<file path="src/rtl/huff_pkg.sv">
// Shared constants, state/error encodings and the frequency-table entry layout
// for the Huffman encoder job sequencer.
package huff_pkg;

    localparam int unsigned MAX_CHAR_COUNT = 3;
    localparam int unsigned FREQ_W         = 3;
    localparam int unsigned CNT_W          = $clog2(MAX_CHAR_COUNT + 1);
    localparam int unsigned IDX_W          = $clog2(MAX_CHAR_COUNT);

    typedef enum logic [2:0] {
        S_IDLE,
        S_COLLECT,
        S_ENC_RST,
        S_LOAD,
        S_CAPTURE,
        S_DONE,
        S_ERROR
    } state_t;

    typedef enum logic [1:0] {
        ERR_NONE = 2'd0,
        ERR_OVF  = 2'd1,
        ERR_UNF  = 2'd2,
        ERR_TMO  = 2'd3
    } err_code_t;

    typedef struct packed {
        logic [7:0]                char;
        logic [FREQ_W-1:0]         freq;
        logic [MAX_CHAR_COUNT-1:0] mask;
        logic [MAX_CHAR_COUNT-1:0] value;
        logic                      used;
    } entry_t;

endpackage

</file>
<file path="src/rtl/huff_freq_table.sv">
// Symbol frequency / code table: parallel char match, first-appearance allocation,
// saturating counts, code write-back and a registered host lookup port.
module huff_freq_table
    import huff_pkg::*;
(
    input  logic                      clk,
    input  logic                      rst_n,
    input  logic                      i_clear,
    input  logic                      i_sym_en,
    input  logic [7:0]                i_sym_char,
    output logic                      o_sym_hit,
    output logic                      o_full,
    output logic [CNT_W-1:0]          o_count,
    input  logic [IDX_W-1:0]          i_rd_idx,
    output logic [7:0]                o_rd_char,
    output logic [FREQ_W-1:0]         o_rd_freq,
    input  logic                      i_wr_en,
    input  logic [7:0]                i_wr_char,
    input  logic [MAX_CHAR_COUNT-1:0] i_wr_mask,
    input  logic [MAX_CHAR_COUNT-1:0] i_wr_value,
    output logic                      o_wr_hit,
    input  logic                      i_lu_valid,
    input  logic                      i_lu_allow,
    input  logic [7:0]                i_lu_char,
    output logic                      o_lu_hit,
    output logic [MAX_CHAR_COUNT-1:0] o_lu_mask,
    output logic [MAX_CHAR_COUNT-1:0] o_lu_value
);

    entry_t                    r_tab [MAX_CHAR_COUNT];
    logic [CNT_W-1:0]          r_count;
    logic                      r_lu_hit;
    logic [MAX_CHAR_COUNT-1:0] r_lu_mask;
    logic [MAX_CHAR_COUNT-1:0] r_lu_value;

    logic [MAX_CHAR_COUNT-1:0] w_sym_match;
    logic [MAX_CHAR_COUNT-1:0] w_wr_match;
    logic [MAX_CHAR_COUNT-1:0] w_lu_match;
    logic [MAX_CHAR_COUNT-1:0] w_lu_mask;
    logic [MAX_CHAR_COUNT-1:0] w_lu_value;
    entry_t                    w_new;

    always_comb begin
        w_sym_match = '0;
        w_wr_match  = '0;
        w_lu_match  = '0;
        w_lu_mask   = '0;
        w_lu_value  = '0;
        o_rd_char   = '0;
        o_rd_freq   = '0;
        for (int unsigned i = 0; i < MAX_CHAR_COUNT; i++) begin
            w_sym_match[i] = r_tab[i].used && (r_tab[i].char == i_sym_char);
            w_wr_match[i]  = r_tab[i].used && (r_tab[i].char == i_wr_char);
            w_lu_match[i]  = r_tab[i].used && (r_tab[i].char == i_lu_char);
            if (w_lu_match[i]) begin
                w_lu_mask  = r_tab[i].mask;
                w_lu_value = r_tab[i].value;
            end
            if (i_rd_idx == IDX_W'(i)) begin
                o_rd_char = r_tab[i].char;
                o_rd_freq = r_tab[i].freq;
            end
        end
    end

    assign w_new     = '{char: i_sym_char, freq: FREQ_W'(1), mask: '0, value: '0, used: 1'b1};
    assign o_sym_hit = |w_sym_match;
    assign o_wr_hit  = |w_wr_match;
    assign o_full    = (r_count == CNT_W'(MAX_CHAR_COUNT));
    assign o_count   = r_count;

    always_ff @(posedge clk or negedge rst_n) begin
        if (!rst_n) begin
            for (int unsigned i = 0; i < MAX_CHAR_COUNT; i++) r_tab[i] <= '0;
            r_count    <= '0;
            r_lu_hit   <= 1'b0;
            r_lu_mask  <= '0;
            r_lu_value <= '0;
        end else begin
            if (i_clear) begin
                // A new job's first symbol lands directly in slot 0 of the wiped table.
                for (int unsigned i = 0; i < MAX_CHAR_COUNT; i++) r_tab[i] <= '0;
                if (i_sym_en) begin
                    r_tab[0] <= w_new;
                    r_count  <= CNT_W'(1);
                end else begin
                    r_count  <= '0;
                end
            end else begin
                if (i_sym_en) begin
                    if (o_sym_hit) begin
                        for (int unsigned i = 0; i < MAX_CHAR_COUNT; i++)
                            if (w_sym_match[i] && (r_tab[i].freq != '1))
                                r_tab[i].freq <= r_tab[i].freq + FREQ_W'(1);
                    end else if (!o_full) begin
                        for (int unsigned i = 0; i < MAX_CHAR_COUNT; i++)
                            if (r_count == CNT_W'(i)) r_tab[i] <= w_new;
                        r_count <= r_count + CNT_W'(1);
                    end
                end
                if (i_wr_en) begin
                    for (int unsigned i = 0; i < MAX_CHAR_COUNT; i++)
                        if (w_wr_match[i]) begin
                            r_tab[i].mask  <= i_wr_mask;
                            r_tab[i].value <= i_wr_value;
                        end
                end
            end
            if (i_lu_valid) begin
                r_lu_hit   <= i_lu_allow && (|w_lu_match);
                r_lu_mask  <= (i_lu_allow && (|w_lu_match)) ? w_lu_mask  : '0;
                r_lu_value <= (i_lu_allow && (|w_lu_match)) ? w_lu_value : '0;
            end
        end
    end

    assign o_lu_hit   = r_lu_hit;
    assign o_lu_mask  = r_lu_mask;
    assign o_lu_value = r_lu_value;

endmodule

</file>
<file path="src/rtl/huff_enc_ctrl.sv">
// Job sequencer for huff_encoder: collects symbol frequencies, resets and loads the
// encoder, captures the (char, code) pairs and guards the reply with a watchdog.
module huff_enc_ctrl
    import huff_pkg::*;
#(
    parameter int unsigned ENC_RST_CYCLES = 2,
    parameter int unsigned TIMEOUT        = 64
) (
    input  logic                      clk,
    input  logic                      reset_n,
    input  logic                      sym_valid,
    output logic                      sym_ready,
    input  logic [7:0]                sym_data,
    input  logic                      sym_last,
    output logic                      enc_reset,
    output logic [11:0]               enc_io_in,
    input  logic [11:0]               enc_io_out,
    output logic                      busy,
    output logic                      done,
    output logic                      err,
    output logic [1:0]                err_code,
    input  logic [7:0]                lu_char,
    input  logic                      lu_valid,
    output logic                      lu_hit,
    output logic [MAX_CHAR_COUNT-1:0] lu_mask,
    output logic [MAX_CHAR_COUNT-1:0] lu_value
);

    localparam int unsigned WORDS = 2 * MAX_CHAR_COUNT;
    localparam int unsigned WC_W  = $clog2(WORDS + 1);
    localparam int unsigned RST_W = $clog2(ENC_RST_CYCLES) + 1;
    localparam int unsigned WD_W  = $clog2(TIMEOUT) + 1;

    state_t           r_state, w_state_nxt;
    err_code_t        r_err_code, w_err_nxt;
    logic [RST_W-1:0] r_rst_cnt;
    logic [IDX_W-1:0] r_ld_idx;
    logic [WD_W-1:0]  r_wd;
    logic [WC_W-1:0]  r_wcnt, w_wcnt_nxt;
    logic [7:0]       r_pend_char;

    logic              w_accept, w_clear, w_sym_en, w_sym_hit, w_full;
    logic [CNT_W-1:0]  w_count;
    logic [7:0]        w_rd_char;
    logic [FREQ_W-1:0] w_rd_freq;
    logic              w_capture, w_wr_en, w_wr_hit, w_pair_err;
    logic              w_unused;

    assign w_unused   = ^enc_io_out[11:9];
    assign w_accept   = sym_valid && sym_ready;
    assign w_capture  = ((r_state == S_LOAD) || (r_state == S_CAPTURE)) && enc_io_out[8]
                        && (r_wcnt != WC_W'(WORDS));
    assign w_wr_en    = w_capture && r_wcnt[0];
    assign w_pair_err = w_wr_en && !w_wr_hit;
    assign w_wcnt_nxt = r_wcnt + (w_capture ? WC_W'(1) : WC_W'(0));

    huff_freq_table u_table (
        .clk        (clk),
        .rst_n      (reset_n),
        .i_clear    (w_clear),
        .i_sym_en   (w_sym_en),
        .i_sym_char (sym_data),
        .o_sym_hit  (w_sym_hit),
        .o_full     (w_full),
        .o_count    (w_count),
        .i_rd_idx   (r_ld_idx),
        .o_rd_char  (w_rd_char),
        .o_rd_freq  (w_rd_freq),
        .i_wr_en    (w_wr_en),
        .i_wr_char  (r_pend_char),
        .i_wr_mask  (enc_io_out[5:3]),
        .i_wr_value (enc_io_out[2:0]),
        .o_wr_hit   (w_wr_hit),
        .i_lu_valid (lu_valid),
        .i_lu_allow (r_state == S_DONE),
        .i_lu_char  (lu_char),
        .o_lu_hit   (lu_hit),
        .o_lu_mask  (lu_mask),
        .o_lu_value (lu_value)
    );

    always_comb begin
        w_state_nxt = r_state;
        w_err_nxt   = r_err_code;
        w_clear     = 1'b0;
        w_sym_en    = 1'b0;
        case (r_state)
            S_IDLE, S_DONE, S_ERROR: begin
                if (w_accept) begin
                    w_clear     = 1'b1;
                    w_sym_en    = 1'b1;
                    w_err_nxt   = ERR_NONE;
                    w_state_nxt = S_COLLECT;
                    if (sym_last) begin
                        w_state_nxt = S_ERROR;
                        w_err_nxt   = ERR_UNF;
                    end
                end
            end
            S_COLLECT: begin
                if (w_accept) begin
                    w_sym_en = 1'b1;
                    // Overflow outranks sym_last on the same symbol.
                    if (!w_sym_hit && w_full) begin
                        w_state_nxt = S_ERROR;
                        w_err_nxt   = ERR_OVF;
                    end else if (sym_last) begin
                        if (w_sym_hit ? w_full : (w_count == CNT_W'(MAX_CHAR_COUNT - 1))) begin
                            w_state_nxt = S_ENC_RST;
                        end else begin
                            w_state_nxt = S_ERROR;
                            w_err_nxt   = ERR_UNF;
                        end
                    end
                end
            end
            S_ENC_RST: begin
                if (r_rst_cnt == RST_W'(ENC_RST_CYCLES - 1)) w_state_nxt = S_LOAD;
            end
            S_LOAD: begin
                if (w_pair_err) begin
                    w_state_nxt = S_ERROR;
                    w_err_nxt   = ERR_TMO;
                end else if (r_ld_idx == IDX_W'(MAX_CHAR_COUNT - 1)) begin
                    w_state_nxt = S_CAPTURE;
                end
            end
            S_CAPTURE: begin
                if (w_pair_err) begin
                    w_state_nxt = S_ERROR;
                    w_err_nxt   = ERR_TMO;
                end else if (w_wcnt_nxt == WC_W'(WORDS)) begin
                    w_state_nxt = S_DONE;
                end else if (r_wd == WD_W'(TIMEOUT - 1)) begin
                    w_state_nxt = S_ERROR;
                    w_err_nxt   = ERR_TMO;
                end
            end
            default: w_state_nxt = S_IDLE;
        endcase
    end

    always_ff @(posedge clk or negedge reset_n) begin
        if (!reset_n) begin
            r_state     <= S_IDLE;
            r_err_code  <= ERR_NONE;
            r_rst_cnt   <= '0;
            r_ld_idx    <= '0;
            r_wd        <= '0;
            r_wcnt      <= '0;
            r_pend_char <= '0;
        end else begin
            r_state    <= w_state_nxt;
            r_err_code <= w_err_nxt;
            r_rst_cnt  <= (r_state == S_ENC_RST) ? r_rst_cnt + RST_W'(1) : '0;
            r_ld_idx   <= (r_state == S_LOAD)    ? r_ld_idx + IDX_W'(1)  : '0;
            r_wd       <= (r_state == S_CAPTURE) ? r_wd + WD_W'(1)       : '0;
            r_wcnt     <= ((r_state == S_LOAD) || (r_state == S_CAPTURE)) ? w_wcnt_nxt : '0;
            if (w_capture && !r_wcnt[0]) r_pend_char <= enc_io_out[7:0];
        end
    end

    assign sym_ready = (r_state == S_IDLE) || (r_state == S_COLLECT)
                       || (r_state == S_DONE) || (r_state == S_ERROR);
    assign busy      = (r_state == S_COLLECT) || (r_state == S_ENC_RST)
                       || (r_state == S_LOAD) || (r_state == S_CAPTURE);
    assign enc_reset = !((r_state == S_LOAD) || (r_state == S_CAPTURE));
    assign enc_io_in = (r_state == S_LOAD) ? {1'b1, w_rd_freq, w_rd_char} : '0;
    assign done      = (r_state == S_DONE);
    assign err       = (r_state == S_ERROR);
    assign err_code  = r_err_code;

endmodule

</file>
<file path="config.mk">
export PLATFORM = asap7
export DESIGN_NAME = huff_enc_ctrl
export DESIGN_NICKNAME = d
export VERILOG_FILES = /design/src/rtl/huff_pkg.sv /design/src/rtl/huff_freq_table.sv /design/src/rtl/huff_enc_ctrl.sv
export SDC_FILE = /design/constraint.sdc
export NUM_CORES = 1
export LEC_CHECK = 0
export ABC_AREA = 1
export ABC_CLOCK_PERIOD_IN_PS = 1240
export BUFFER_PORTS_ARGS = -buffer_cell BUFx2_ASAP7_75t_R
export CAP_MARGIN = 10
export CORE_ASPECT_RATIO = 0.8
export CORE_MARGIN = 1
export CORE_UTILIZATION = 26
export CORNER = TC
export DETAILED_ROUTE_END_ITERATION = 8
export GPL_TIMING_DRIVEN = 0
export PLACE_DENSITY = 0.44
export SLEW_MARGIN = 30
export SYNTH_ARGS = -nofsm -noshare
export SYNTH_HDL_FRONTEND = slang
export SYNTH_HIERARCHICAL = 1
export SYNTH_MINIMUM_KEEP_SIZE = 0
export SYNTH_SLANG_ARGS = --single-unit
</file>
<file path="constraint.sdc">
# times in ps, capacitances in fF
create_clock -name clk -period 1240 [get_ports clk]
set_input_delay 124 -clock clk [delete_from_list [all_inputs] [get_ports clk]]
set_output_delay 124 -clock clk [all_outputs]
set_load 1 [all_outputs]
</file>
==> results of run 1 <==
==> worst register-to-register path: cells and delay by family (launching register included) <==
family / cells / stage delay (ps)
AO/OA/AOI/OAI: 2 / 32
XOR/XNOR: 1 / 36
buffers and inverters: 3 / 80
flip-flops: 1 / 92
AND/OR/NAND/NOR: 11 / 244
==> power breakdown <==
group	switching (mW)	internal (mW)
registers	0.0191	0.103
logic	0.272	0.197
clock network	0.0361	0.0334
total	0.327	0.333
==> metrics by stage <==
| stage | power, mW | setup WS (ps) |
|---|---|---|
| 2_1_floorplan | 0.5246 | 736.9 |
| 3_3_place_gp | 0.5924 | 683.3 |
| 3_5_place_dp | 0.5927 | 683.7 |
| 4_1_cts | 0.6635 | 740.5 |
| 5_1_grt | 0.6882 | 720.3 |
| 6_report | 0.6601 | 739.6 |
==> sequential cells by signal, summed over array words and instances (netlist names), 3 cells and up <==
register,count
u_table/r_tab,54
r_state,3
r_pend_char,8
r_wcnt,3
u_table/o_lu_value,3
u_table/o_lu_mask,3
r_wd,7
==> cell families (layout without fill, tap and decap cells) <==
family / Yosys count / in the layout
XOR/XNOR: 70 / 70
other: 2 / 90
AND/OR/NAND/NOR: 383 / 383
flip-flops: 90 / 90
buffers and inverters: 202 / 264
AO/OA/AOI/OAI: 196 / 196
==> final cells by class <==
type,count,area [µm²]
clock inverters,5,0.7436
repair buffers,46,3.995
tie cells,90,3.937
flip-flops and latches,90,34.12
well taps,142,4.141
clock buffers,11,1.954
multi-input cells,649,74.01
plain buffers,63,6.590
inverters,139,6.313
fillers,2225,325.9
==> cells in the mapped netlist, types with 12 or more instances <==
cell type / n
INVx1: 131
NOR2x1: 99
DFFASRHQNx1: 90
NAND2x1: 75
OAI21x1: 66
AO21x1: 47
AND3x1: 42
XOR2x2: 41
NAND3x1: 33
AND2x2: 30
AOI21x1: 27
BUFx2: 24
XNOR2x2: 21
OR4x1: 20
NOR3x1: 19
OR3x1: 19
BUFx6f: 18
OA21x2: 17
AOI22x1: 15
BUFx3: 13
AO22x1: 12
==> worst max-delay path by stage <==
stage	slack (ps)	to	cells past startpoint	from
floorplan	737	err_code[0]	17	sym_data[7]
global placement	683	err_code[0]	17	sym_data[0]
detailed placement	684	err_code[0]	17	sym_data[0]
CTS	740	err_code[1]	17	u_table/r_tab[30]
global route	720	err_code[1]	17	u_table/r_tab[30]
finish	740	err_code[1]	17	u_table/r_tab[30]
==> layer usage <==
layer | wire length, µm | part of all wire, % | vias to the layer above | track usage, %
M2 | 1474 | 47 | 5004 | 17.68
M1 | - | - | 3239 | -
M7 | 7 | 0.22 | - | 0.1308
M4 | 159 | 5.0 | 55 | 2.057
M6 | 0 | 0 | 2 | 0
M5 | 51 | 1.6 | 2 | 1.052
M3 | 1468 | 46 | 331 | 13.12
==> results.md, run 1 <==
- Status: completed
- Final core occ: 29.41%
- Initial core utilization: 26.23%
- Die area: 556.7 µm²
- Reg2reg setup slack: 740 ps
- Unrepaired setup endpoints after global routing: no
- Final setup TNS: 0 ps
- Non-filler instance count after layout: 1235
- Buffers and inverters on the worst path: 3
- Hold Path End: u_table/o_lu_hit
- Maximum fanout along the worst path: 10
- Global Route Usage Sum: 6.957%
- Fraction of registers with async set/reset: 100.0%
- XOR/XNOR share of the synthesized area: 9.366%
- Leakage power: 101.1 nW
- Dpl cell area: 133.1 µm²
- Reg2Reg Capture Point: err_code[1]
- CP peak stage delay: 92 ps
- CP Capture Type: flip-flop
- CP delay by family, top: simple AND/OR/NAND/NOR gates
- Residual DRC: 0
- Synth unique cells: 44
- Sequential fraction of the synthesis area: 28.17%
- Fin. max-slew vios: 0
- Clk sinks: 90
- 1st-iter DRT viols: 134
- Post-DP HPWL: 2458 µm
- Startpoint types: flip-flop
- Placed cells: 1219
- Worst Max-Slew Pin Slew: 111.4 ps
- Worst R2R Start: u_table/r_tab[30]
- Clock skew: 4.491 ps
- Reg clk slew, reported paths: 19 ps
- Clk Latency, worst-skew pair: 61 ps
- Most frequent CP cell: NAND2x1
- Post-route cell area: 135.8 µm²
- Cell row count: 71
- Vias/cell: 6.990
- Share of layout cells above drive strength 1: 25.80%
- H-tree levels: 3
- Min-delay src: u_table/o_lu_hit
- Routed WL: 3162 µm
- Yosys Warn Count: 33
- Slew headroom: 65.19%
- Cells along the critical path: XOR2x1, AND2x4, NAND2x2, NOR3x2, INVx5, NAND2x2, BUFx3, INVx1, NAND2x1, NAND2x1, AOI21x1, NOR2x1, NAND3x1, NOR2x1, NAND2x1, OAI21x1, NAND2x1
- #FFs+latches synth: 90
- WS Path Type: reg -> reg
- Compound-Gate Fraction of Synth Area: 18.31%
- Synth area leaders: DFFASRHQNx1 (28%), NOR2x1 (7.2%), OAI21x1 (6.4%)
- Top_reg_cell synth: DFFASRHQNx1
- IO buf count: 44
- Final hold vios: 0
- Area leader, netlist: DFFASRHQNx1
- Min-Delay Path Class: reg -> reg
- DR vias: 8633
- GRT Residual Overflow: 0
- Worst reg2reg path depth: 17
- Tmin final: 500.4 ps
- Largest net degree at the start of global routing: 40
- Die Ht: 21.30 µm
- Pwr/cell area: 4861 mW/mm²
- DR WL/cell: 2.560 µm
- Post-route ant nets: 0
- PostCTS Resize Cnt: 0
- Vias in the first global route: 7635
- Core area: 461.7 µm²
- Hold buffer count at CTS: 0
- CTS tree: done
- Average size of a mapped cell: 0.1284 µm²
- Total Nets Final: 1121
- Clock tree buffer depth: 2
- Final Cycle Share: 40.35%
- Simple-gate share of the synthesized area: 33.43%
- Worst Hold Path Cells: 1
- Area delta synth->final: 12.12%
- Worst VDD drop: 0.001117 V
- MaxCap Viol Count: 0
- TritonCTS Buffers: 9
- # IOs: 59
- Adder-Cell Fraction of Synth Area: 0%
- Main combinational cell family by area after synthesis: simple AND/OR/NAND/NOR gates
- Fmax achieved: 1998 MHz
- TritonRoute pass-1 iters: 4
- First-pass GRT wire length: 4637 µm
- Die width: 26.13 µm
- Post-Synthesis Cell Area: 121.1 µm²
- CTS root buf: BUFx8
- Top cell type's share of synthesized area: 28.17%
- Slowest CP cell: DFFASRHQNx1
- Highest-count cells in the layout ignoring fill and taps: INVx1 (131), NOR2x1 (99), DFFASRHQNx1 (90), TIEHIx1 (90), NAND2x1 (75)
- Final hold slack: 56.49 ps
- Synth Instances: 943
- Most common cell after layout, fill and taps aside: INVx1
- Gpl congestion: 0.5746
- Critical path arrival: 542 ps
- CP required: 1282 ps
- Antenna diode count: 0
- # setup viols final: 0
- Post-CTS Setup Inserts: 0
Note: power is estimated with default switching activity, not from simulation.
==> inputs of run 2 (changes only) <==
--- a/config.mk
+++ b/config.mk
@@ -6,7 +6,7 @@
 export NUM_CORES = 1
 export LEC_CHECK = 0
 export ABC_AREA = 1
-export ABC_CLOCK_PERIOD_IN_PS = 1240
+export ABC_CLOCK_PERIOD_IN_PS = 410
 export BUFFER_PORTS_ARGS = -buffer_cell BUFx2_ASAP7_75t_R
 export CAP_MARGIN = 10
 export CORE_ASPECT_RATIO = 0.8
@@ -15,7 +15,7 @@
 export CORNER = TC
 export DETAILED_ROUTE_END_ITERATION = 8
 export GPL_TIMING_DRIVEN = 0
-export PLACE_DENSITY = 0.44
+export PLACE_DENSITY = 0.45
 export SLEW_MARGIN = 30
 export SYNTH_ARGS = -nofsm -noshare
 export SYNTH_HDL_FRONTEND = slang
==> constraint.sdc (replaced) <==
# times in ps, capacitances in fF
create_clock -name clk -period 410 [get_ports clk]
set_input_delay 41 -clock clk [delete_from_list [all_inputs] [get_ports clk]]
set_output_delay 41 -clock clk [all_outputs]
set_load 1 [all_outputs]
==> run 2 against run 1 <==
  * Clock-buffer cell count down 1
  * Clock skew down 0.13 ps
  * Wire length up 1.5%
  * First-iteration DRC count down 18%
  * Global-route usage up 0.066 points
  * Setup slack worse by 730 ps
  * Critical path depth down 4
  * Register-to-register slack worse by 730 ps
  * Worst hold slack worse by 52 ps
  * Non-clock buffer count up 65
  * Maximum frequency up 26%
  * Utilization up 1.6 points
  * Largest cell class unchanged
  * Largest power group unchanged
==> results.md, run 2 (same netlist as run 1, synthesis figures left out) <==
- Status: completed
- Largest net degree at the start of global routing: 38
- Startpoint types: flip-flop
- CTS root buf: BUFx8
- Critical path arrival: 436 ps
- Logic gate share of total power: 73.3%
- Multi-input logic area: 74.68 µm²
- Vias/cell: 6.852
- M3 wire length: 1506 µm
- TritonCTS Buffers: 9
- CTS tree: done
- Min-Delay Path Class: in -> reg
- Tmin final: 396.0 ps
- Total Nets Final: 1186
- GRT Residual Overflow: 0
- M4 Use GR: 1.527%
- Cell row count: 71
- Gpl congestion: 0.5863
- Highest-count cells in the layout ignoring fill and taps: INVx1 (121), NOR2x1 (96), DFFASRHQNx1 (90), TIEHIx1 (90), NAND2x1 (74)
- Final core occ: 31.05%
- Clock skew: 4.359 ps
- TritonRoute pass-1 iters: 4
- Core area: 461.7 µm²
- Unrepaired setup endpoints after global routing: no
- Filler instances: 2251
- Grt M3 use: 13.38%
- Final setup TNS: 0 ps
- NetSw: 1.027 mW
- Clk Latency, worst-skew pair: 59 ps
- Number of flip-flops in the largest register: 54
- Clock tree buffer depth: 2
- Sw Ratio: 48.04%
- Fmax achieved: 2525 MHz
- Cells along the critical path: BUFx6f, INVx2, NAND2x1, NOR2x2, INVx2, NAND2x1, AND2x2, BUFx3, NOR2x1, INVx2, BUFx3, OR4x1, OAI21x1
- CP peak stage delay: 61 ps
- Post-DP HPWL: 2477 µm
- Most common cell after layout, fill and taps aside: INVx1
- Final Cycle Share: 96.58%
- CP delay by family, top: simple AND/OR/NAND/NOR gates
- Slowest CP cell: DFFASRHQNx1
- Routed WL: 3211 µm
- H-tree levels: 3
- MaxCap Viol Count: 0
- Sequential power share: 17.3%
- CP Capture Type: flip-flop
- Non-filler instance count after layout: 1300
- DR WL/cell: 2.470 µm
- WL M2: 1466 µm
- Fin. max-slew vios: 0
- Residual DRC: 0
- Most frequent CP cell: INVx2
- Clk sinks: 90
- DR vias: 8907
- Largest registers: u_table/r_tab (54), r_pend_char (8), r_wd (7)
- WS Path Type: reg -> reg
- CP required: 450 ps
- Global route hottest layer: M2
- Antenna diode count: 0
- Die area: 556.7 µm²
- Final hold slack: 4.669 ps
- Vias in the first global route: 7749
- Reg clk slew, reported paths: 20 ps
- Post-route ant nets: 0
- Power Total: 2.137 mW
- Worst Max-Slew Pin Slew: 109.8 ps
- Cell-internal power: 1.110 mW
- Die Ht: 21.30 µm
- Routing usage on M2: 18.13%
- Pwr/cell area: 14900 mW/mm²
- Buffers and inverters on the worst path: 6
- # setup viols final: 0
- Global Route Usage Sum: 7.023%
- # IOs: 59
- 1st-iter DRT viols: 110
- First-pass GRT wire length: 4723 µm
- Maximum fanout along the worst path: 10
- Leakage power: 115.5 nW
- Slew headroom: 65.69%
- Initial core utilization: 26.23%
- Worst VDD drop: 0.003202 V
- IO buf count: 44
- Reg area: 34.12 µm²
- Largest Register: u_table/r_tab
- Placed cells: 1219
- Share of layout cells above drive strength 1: 31.43%
- Area delta synth->final: 18.37%
- Clock Power Share: 9.4%
- Routed M4 length: 179 µm
- Final hold vios: 0
- Die width: 26.13 µm
## run 2: cell count changes in the layout (fill, tap and decap cells not counted), sizes merged
cell,previous run,this run
CKINVDC,1,2
BUF,120,184
## run 2: repair_timing
action,CTS,global route
gates resized for setup,27,14
hold buffers,2,1
pin swaps,8,13
endpoints found under the hold margin,23,4
setup endpoints to repair,45,24
setup buffers,13,49
## run 2: final timing paths
path / depth (start not counted) / slack, ps / to / startpoint
setup reg to reg: 13 / 14 / u_table/r_tab[34] / r_state[0]
setup / recovery: 13 / 14 / u_table/r_tab[34] / r_state[0]
hold reg to reg: 1 / 58 / u_table/o_lu_hit / u_table/o_lu_hit
max in group asynchronous: 5 / 272 / u_table/r_tab[7] / reset_n
min in group asynchronous: 3 / 14 / u_table/o_lu_value[0] / reset_n
hold / removal: 2 / 5 / r_pend_char[6] / enc_io_out[6]
## run 2: power by group through the flow
stage | clock network [mW] | registers, mW | logic [mW]
finish | 0.201 | 0.369 | 1.57
global route | 0.215 | 0.374 | 1.64
CTS | 0.207 | 0.369 | 1.47
detailed placement | 0 | 0.374 | 1.42
global placement | 0 | 0.375 | 1.42
floorplan | 0 | 0.367 | 1.22
## run 2: area by class of cell
type	count	share of cell area, %
plain buffers	63	5.176
repair buffers	111	6.804
well taps	142	2.888
clock inverters	6	0.6814
clock buffers	10	1.241
tie cells	90	2.746
flip-flops and latches	90	23.80
inverters	139	4.576
multi-input cells	649	52.09
## run 2: per-stage QoR
stage	instance area, µm²	setup WS [ps]
after floorplan	125.2	-8.168
after global placement	132.5	-67.39
after detailed placement	133.3	-67.84
after CTS	138.4	0.5060
after global routing	143.4	0.05368
final	143.4	14.02
## run 2: per-layer routing
metal	part of all wire, %	vias up
M1	-	3365
M4	5.6	59
M6	0	0
M2	46	5129
M7	0	-
M3	47	354
M5	1.8	0
==> inputs of run 3 (changes only) <==
--- a/config.mk
+++ b/config.mk
@@ -8,11 +8,12 @@
 export ABC_AREA = 1
 export ABC_CLOCK_PERIOD_IN_PS = 410
 export BUFFER_PORTS_ARGS = -buffer_cell BUFx2_ASAP7_75t_R
-export CAP_MARGIN = 10
+export CAP_MARGIN = 20
 export CORE_ASPECT_RATIO = 0.8
 export CORE_MARGIN = 1
 export CORE_UTILIZATION = 26
 export CORNER = TC
+export CTS_BUF_LIST = BUFx2_ASAP7_75t_R
 export DETAILED_ROUTE_END_ITERATION = 8
 export GPL_TIMING_DRIVEN = 0
 export PLACE_DENSITY = 0.45
==> run 3 against run 2 <==
  * Clock power is 32% lower
  * Critical path depth stayed put
  * Sequential cell count stayed put
  * Worst hold slack better by 5.8 ps
  * Largest cell class unchanged
==> results.md, run 3 (same netlist as run 1, synthesis figures left out) <==
- Clk sinks: 90
- Area delta synth->final: 21.10%
- Reg2Reg Capture Point: u_table/r_tab[43]
- Reg clk slew, reported paths: 51 ps
- Worst R2R Start: r_state[1]
- # IOs: 59
- Gpl congestion: 0.5863
- MaxCap Viol Count: 0
- Global Route Usage Sum: 7.255%
- DR WL/cell: 2.446 µm
- Status: completed
- Worst reg2reg path depth: 13
- Post-DP HPWL: 2477 µm
- Filler instances: 2295
- IO buf count: 44
- Dpl cell area: 133.3 µm²
- TritonCTS Buffers: 9
- Initial core utilization: 26.23%
- Residual DRC: 0
- CP peak stage delay: 77 ps
- Fin. max-slew vios: 0
- Leakage power: 120.1 nW
- DP Worst Slack: -67.84 ps
- Largest net degree at the start of global routing: 38
- Core area: 461.7 µm²
- Die Ht: 21.30 µm
- Worst Max-Slew Pin Slew: 117.1 ps
- Tmin final: 394.6 ps
- Post-route ant nets: 0
- WS Path Type: reg -> reg
- Critical path arrival: 453 ps
- Most common cell after layout, fill and taps aside: INVx1
- Cell row count: 71
- Clock tree buffer depth: 2
- Number of flip-flops in the largest register: 54
- Total Nets Final: 1239
- Hold Path End: r_pend_char[6]
- H-tree levels: 3
- Final core occ: 31.77%
- Min-Delay Path Class: in -> reg
- CP Capture Type: flip-flop
- Cells along the critical path: BUFx12f, INVx1, AND3x2, NOR2x2, NAND2x1, AND2x2, INVx4, OA21x2, INVx4, NOR3x2, AOI21x1, NAND2x1, OAI21x1
- Slew headroom: 63.40%
- Highest-count cells in the layout ignoring fill and taps: INVx1 (120), BUFx2 (105), NOR2x1 (96)
- First-pass GRT wire length: 4871 µm
- Clock skew: 7.964 ps
- Die width: 26.13 µm
- Min-delay src: enc_io_out[6]
- DR vias: 9117
- Power Total: 2.129 mW
- Vias in the first global route: 8009
- Routed WL: 3310 µm
- Slowest CP cell: DFFASRHQNx1
- TritonRoute pass-1 iters: 4
- 1st-iter DRT viols: 123
- Maximum fanout along the worst path: 10
- Unrepaired setup endpoints after global routing: yes
- GRT Residual Overflow: 0
- Die area: 556.7 µm²
- Setup ws final: 15.40 ps
- Startpoint types: flip-flop
- Final hold vios: 0
- CP required: 468 ps
- # setup viols final: 0
- Largest registers: u_table/r_tab (54), r_pend_char (8), r_wd (7)
- CTS root buf: BUFx2
- Reg2reg setup slack: 15 ps
- Final Cycle Share: 96.24%
- Fmax achieved: 2534 MHz
- Antenna diode count: 0
- Share of layout cells above drive strength 1: 34.52%
- Pwr/cell area: 14520 mW/mm²
- Worst VDD drop: 0.003373 V
- Vias/cell: 6.738
- Final setup TNS: 0 ps
- Post-route cell area: 146.7 µm²
- Clk Latency, worst-skew pair: 79 ps
- CTS tree: done
- Worst Hold Path Cells: 4
- Largest Register: u_table/r_tab
==> run 3: changes by cell type in the layout (fill, tap and decap cells not counted), moves of 2 or more <==
cell,previous run,this run
BUFx3,68,88
INVx3,5,3
BUFx8,9,0
INVx2,11,13
INVx4,2,5
BUFx2,65,105
==> run 3: routing by layer <==
metal	track usage, %	vias to the layer above	wire [µm]
M7	0	-	0
M6	0	0	0
M5	1.081	2	49
M4	1.583	49	172
M3	13.72	359	1550
M2	19.01	5236	1536
M1	-	3471	-
==> run 3: layout make-up <==
| cell class | count | area [µm²] | area share, % |
|---|---|---|---|
| tap | 142 | 4.141 | 2.823 |
| clock buffer | 9 | 0.6561 | 0.4473 |
| buffer | 63 | 7.480 | 5.099 |
| timing repair buffer | 163 | 13.85 | 9.443 |
| clock inverter | 7 | 1.035 | 0.7058 |
| inverter | 139 | 6.634 | 4.523 |
| tie | 90 | 3.937 | 2.684 |
| sequential | 90 | 34.12 | 23.26 |
| multi-input combinational | 649 | 74.74 | 50.95 |
| timing repair inverter | 1 | 0.08748 | 0.05964 |
==> run 3: worst max path at each step <==
stage | cells past startpoint | endpoint | slack [ps] | from
2_1_floorplan | 17 | err_code[0] | -8 | u_table/r_tab[30]
3_3_place_gp | 14 | u_table/r_tab[43] | -67 | r_state[0]
3_5_place_dp | 14 | u_table/r_tab[43] | -68 | r_state[0]
4_1_cts | 18 | err_code[0] | 0.3 | u_table/r_tab[33]
5_1_grt | 18 | err_code[1] | -1 | u_table/r_tab[51]
6_report | 13 | u_table/r_tab[43] | 15 | r_state[1]
==> run 3: critical path, delay by kind of cell (launching register included) <==
kind,cells,cell delay (ps)
and+or+nand+nor,6,138
DFF,1,77
buffers and inverters,4,81
AOI/OAI and AO/OA,3,70
==> run 3: where the power goes <==
| part | internal [mW] | switching, mW | leakage [nW] | total (mW) |
|---|---|---|---|---|
| Sequential | 0.309 | 0.0567 | 13.6 | 0.366 |
| Clock | 0.0318 | 0.105 | 1.33 | 0.137 |
| Combinational | 0.743 | 0.884 | 105 | 1.63 |
| Total | 1.08 | 1.05 | 120 | 2.13 |
==> run 3: repair_timing <==
item,CTS,global route
hold endpoints to repair,86,0
hold buffers,34,0
pin swaps,11,15
gates cloned,0,1
setup endpoints to repair,47,23
setup buffers,32,51
gates resized for setup,32,15
==> run 3: through the flow <==
step / instances / hold WS, ps
6_report: 1353 / 10.45
5_1_grt: 1353 / 0.6213
4_1_cts: 1301 / 5.164
3_5_place_dp: 1219 / 53.28
3_3_place_gp: 1217 / 57.04
2_1_floorplan: 1031 / 19.84
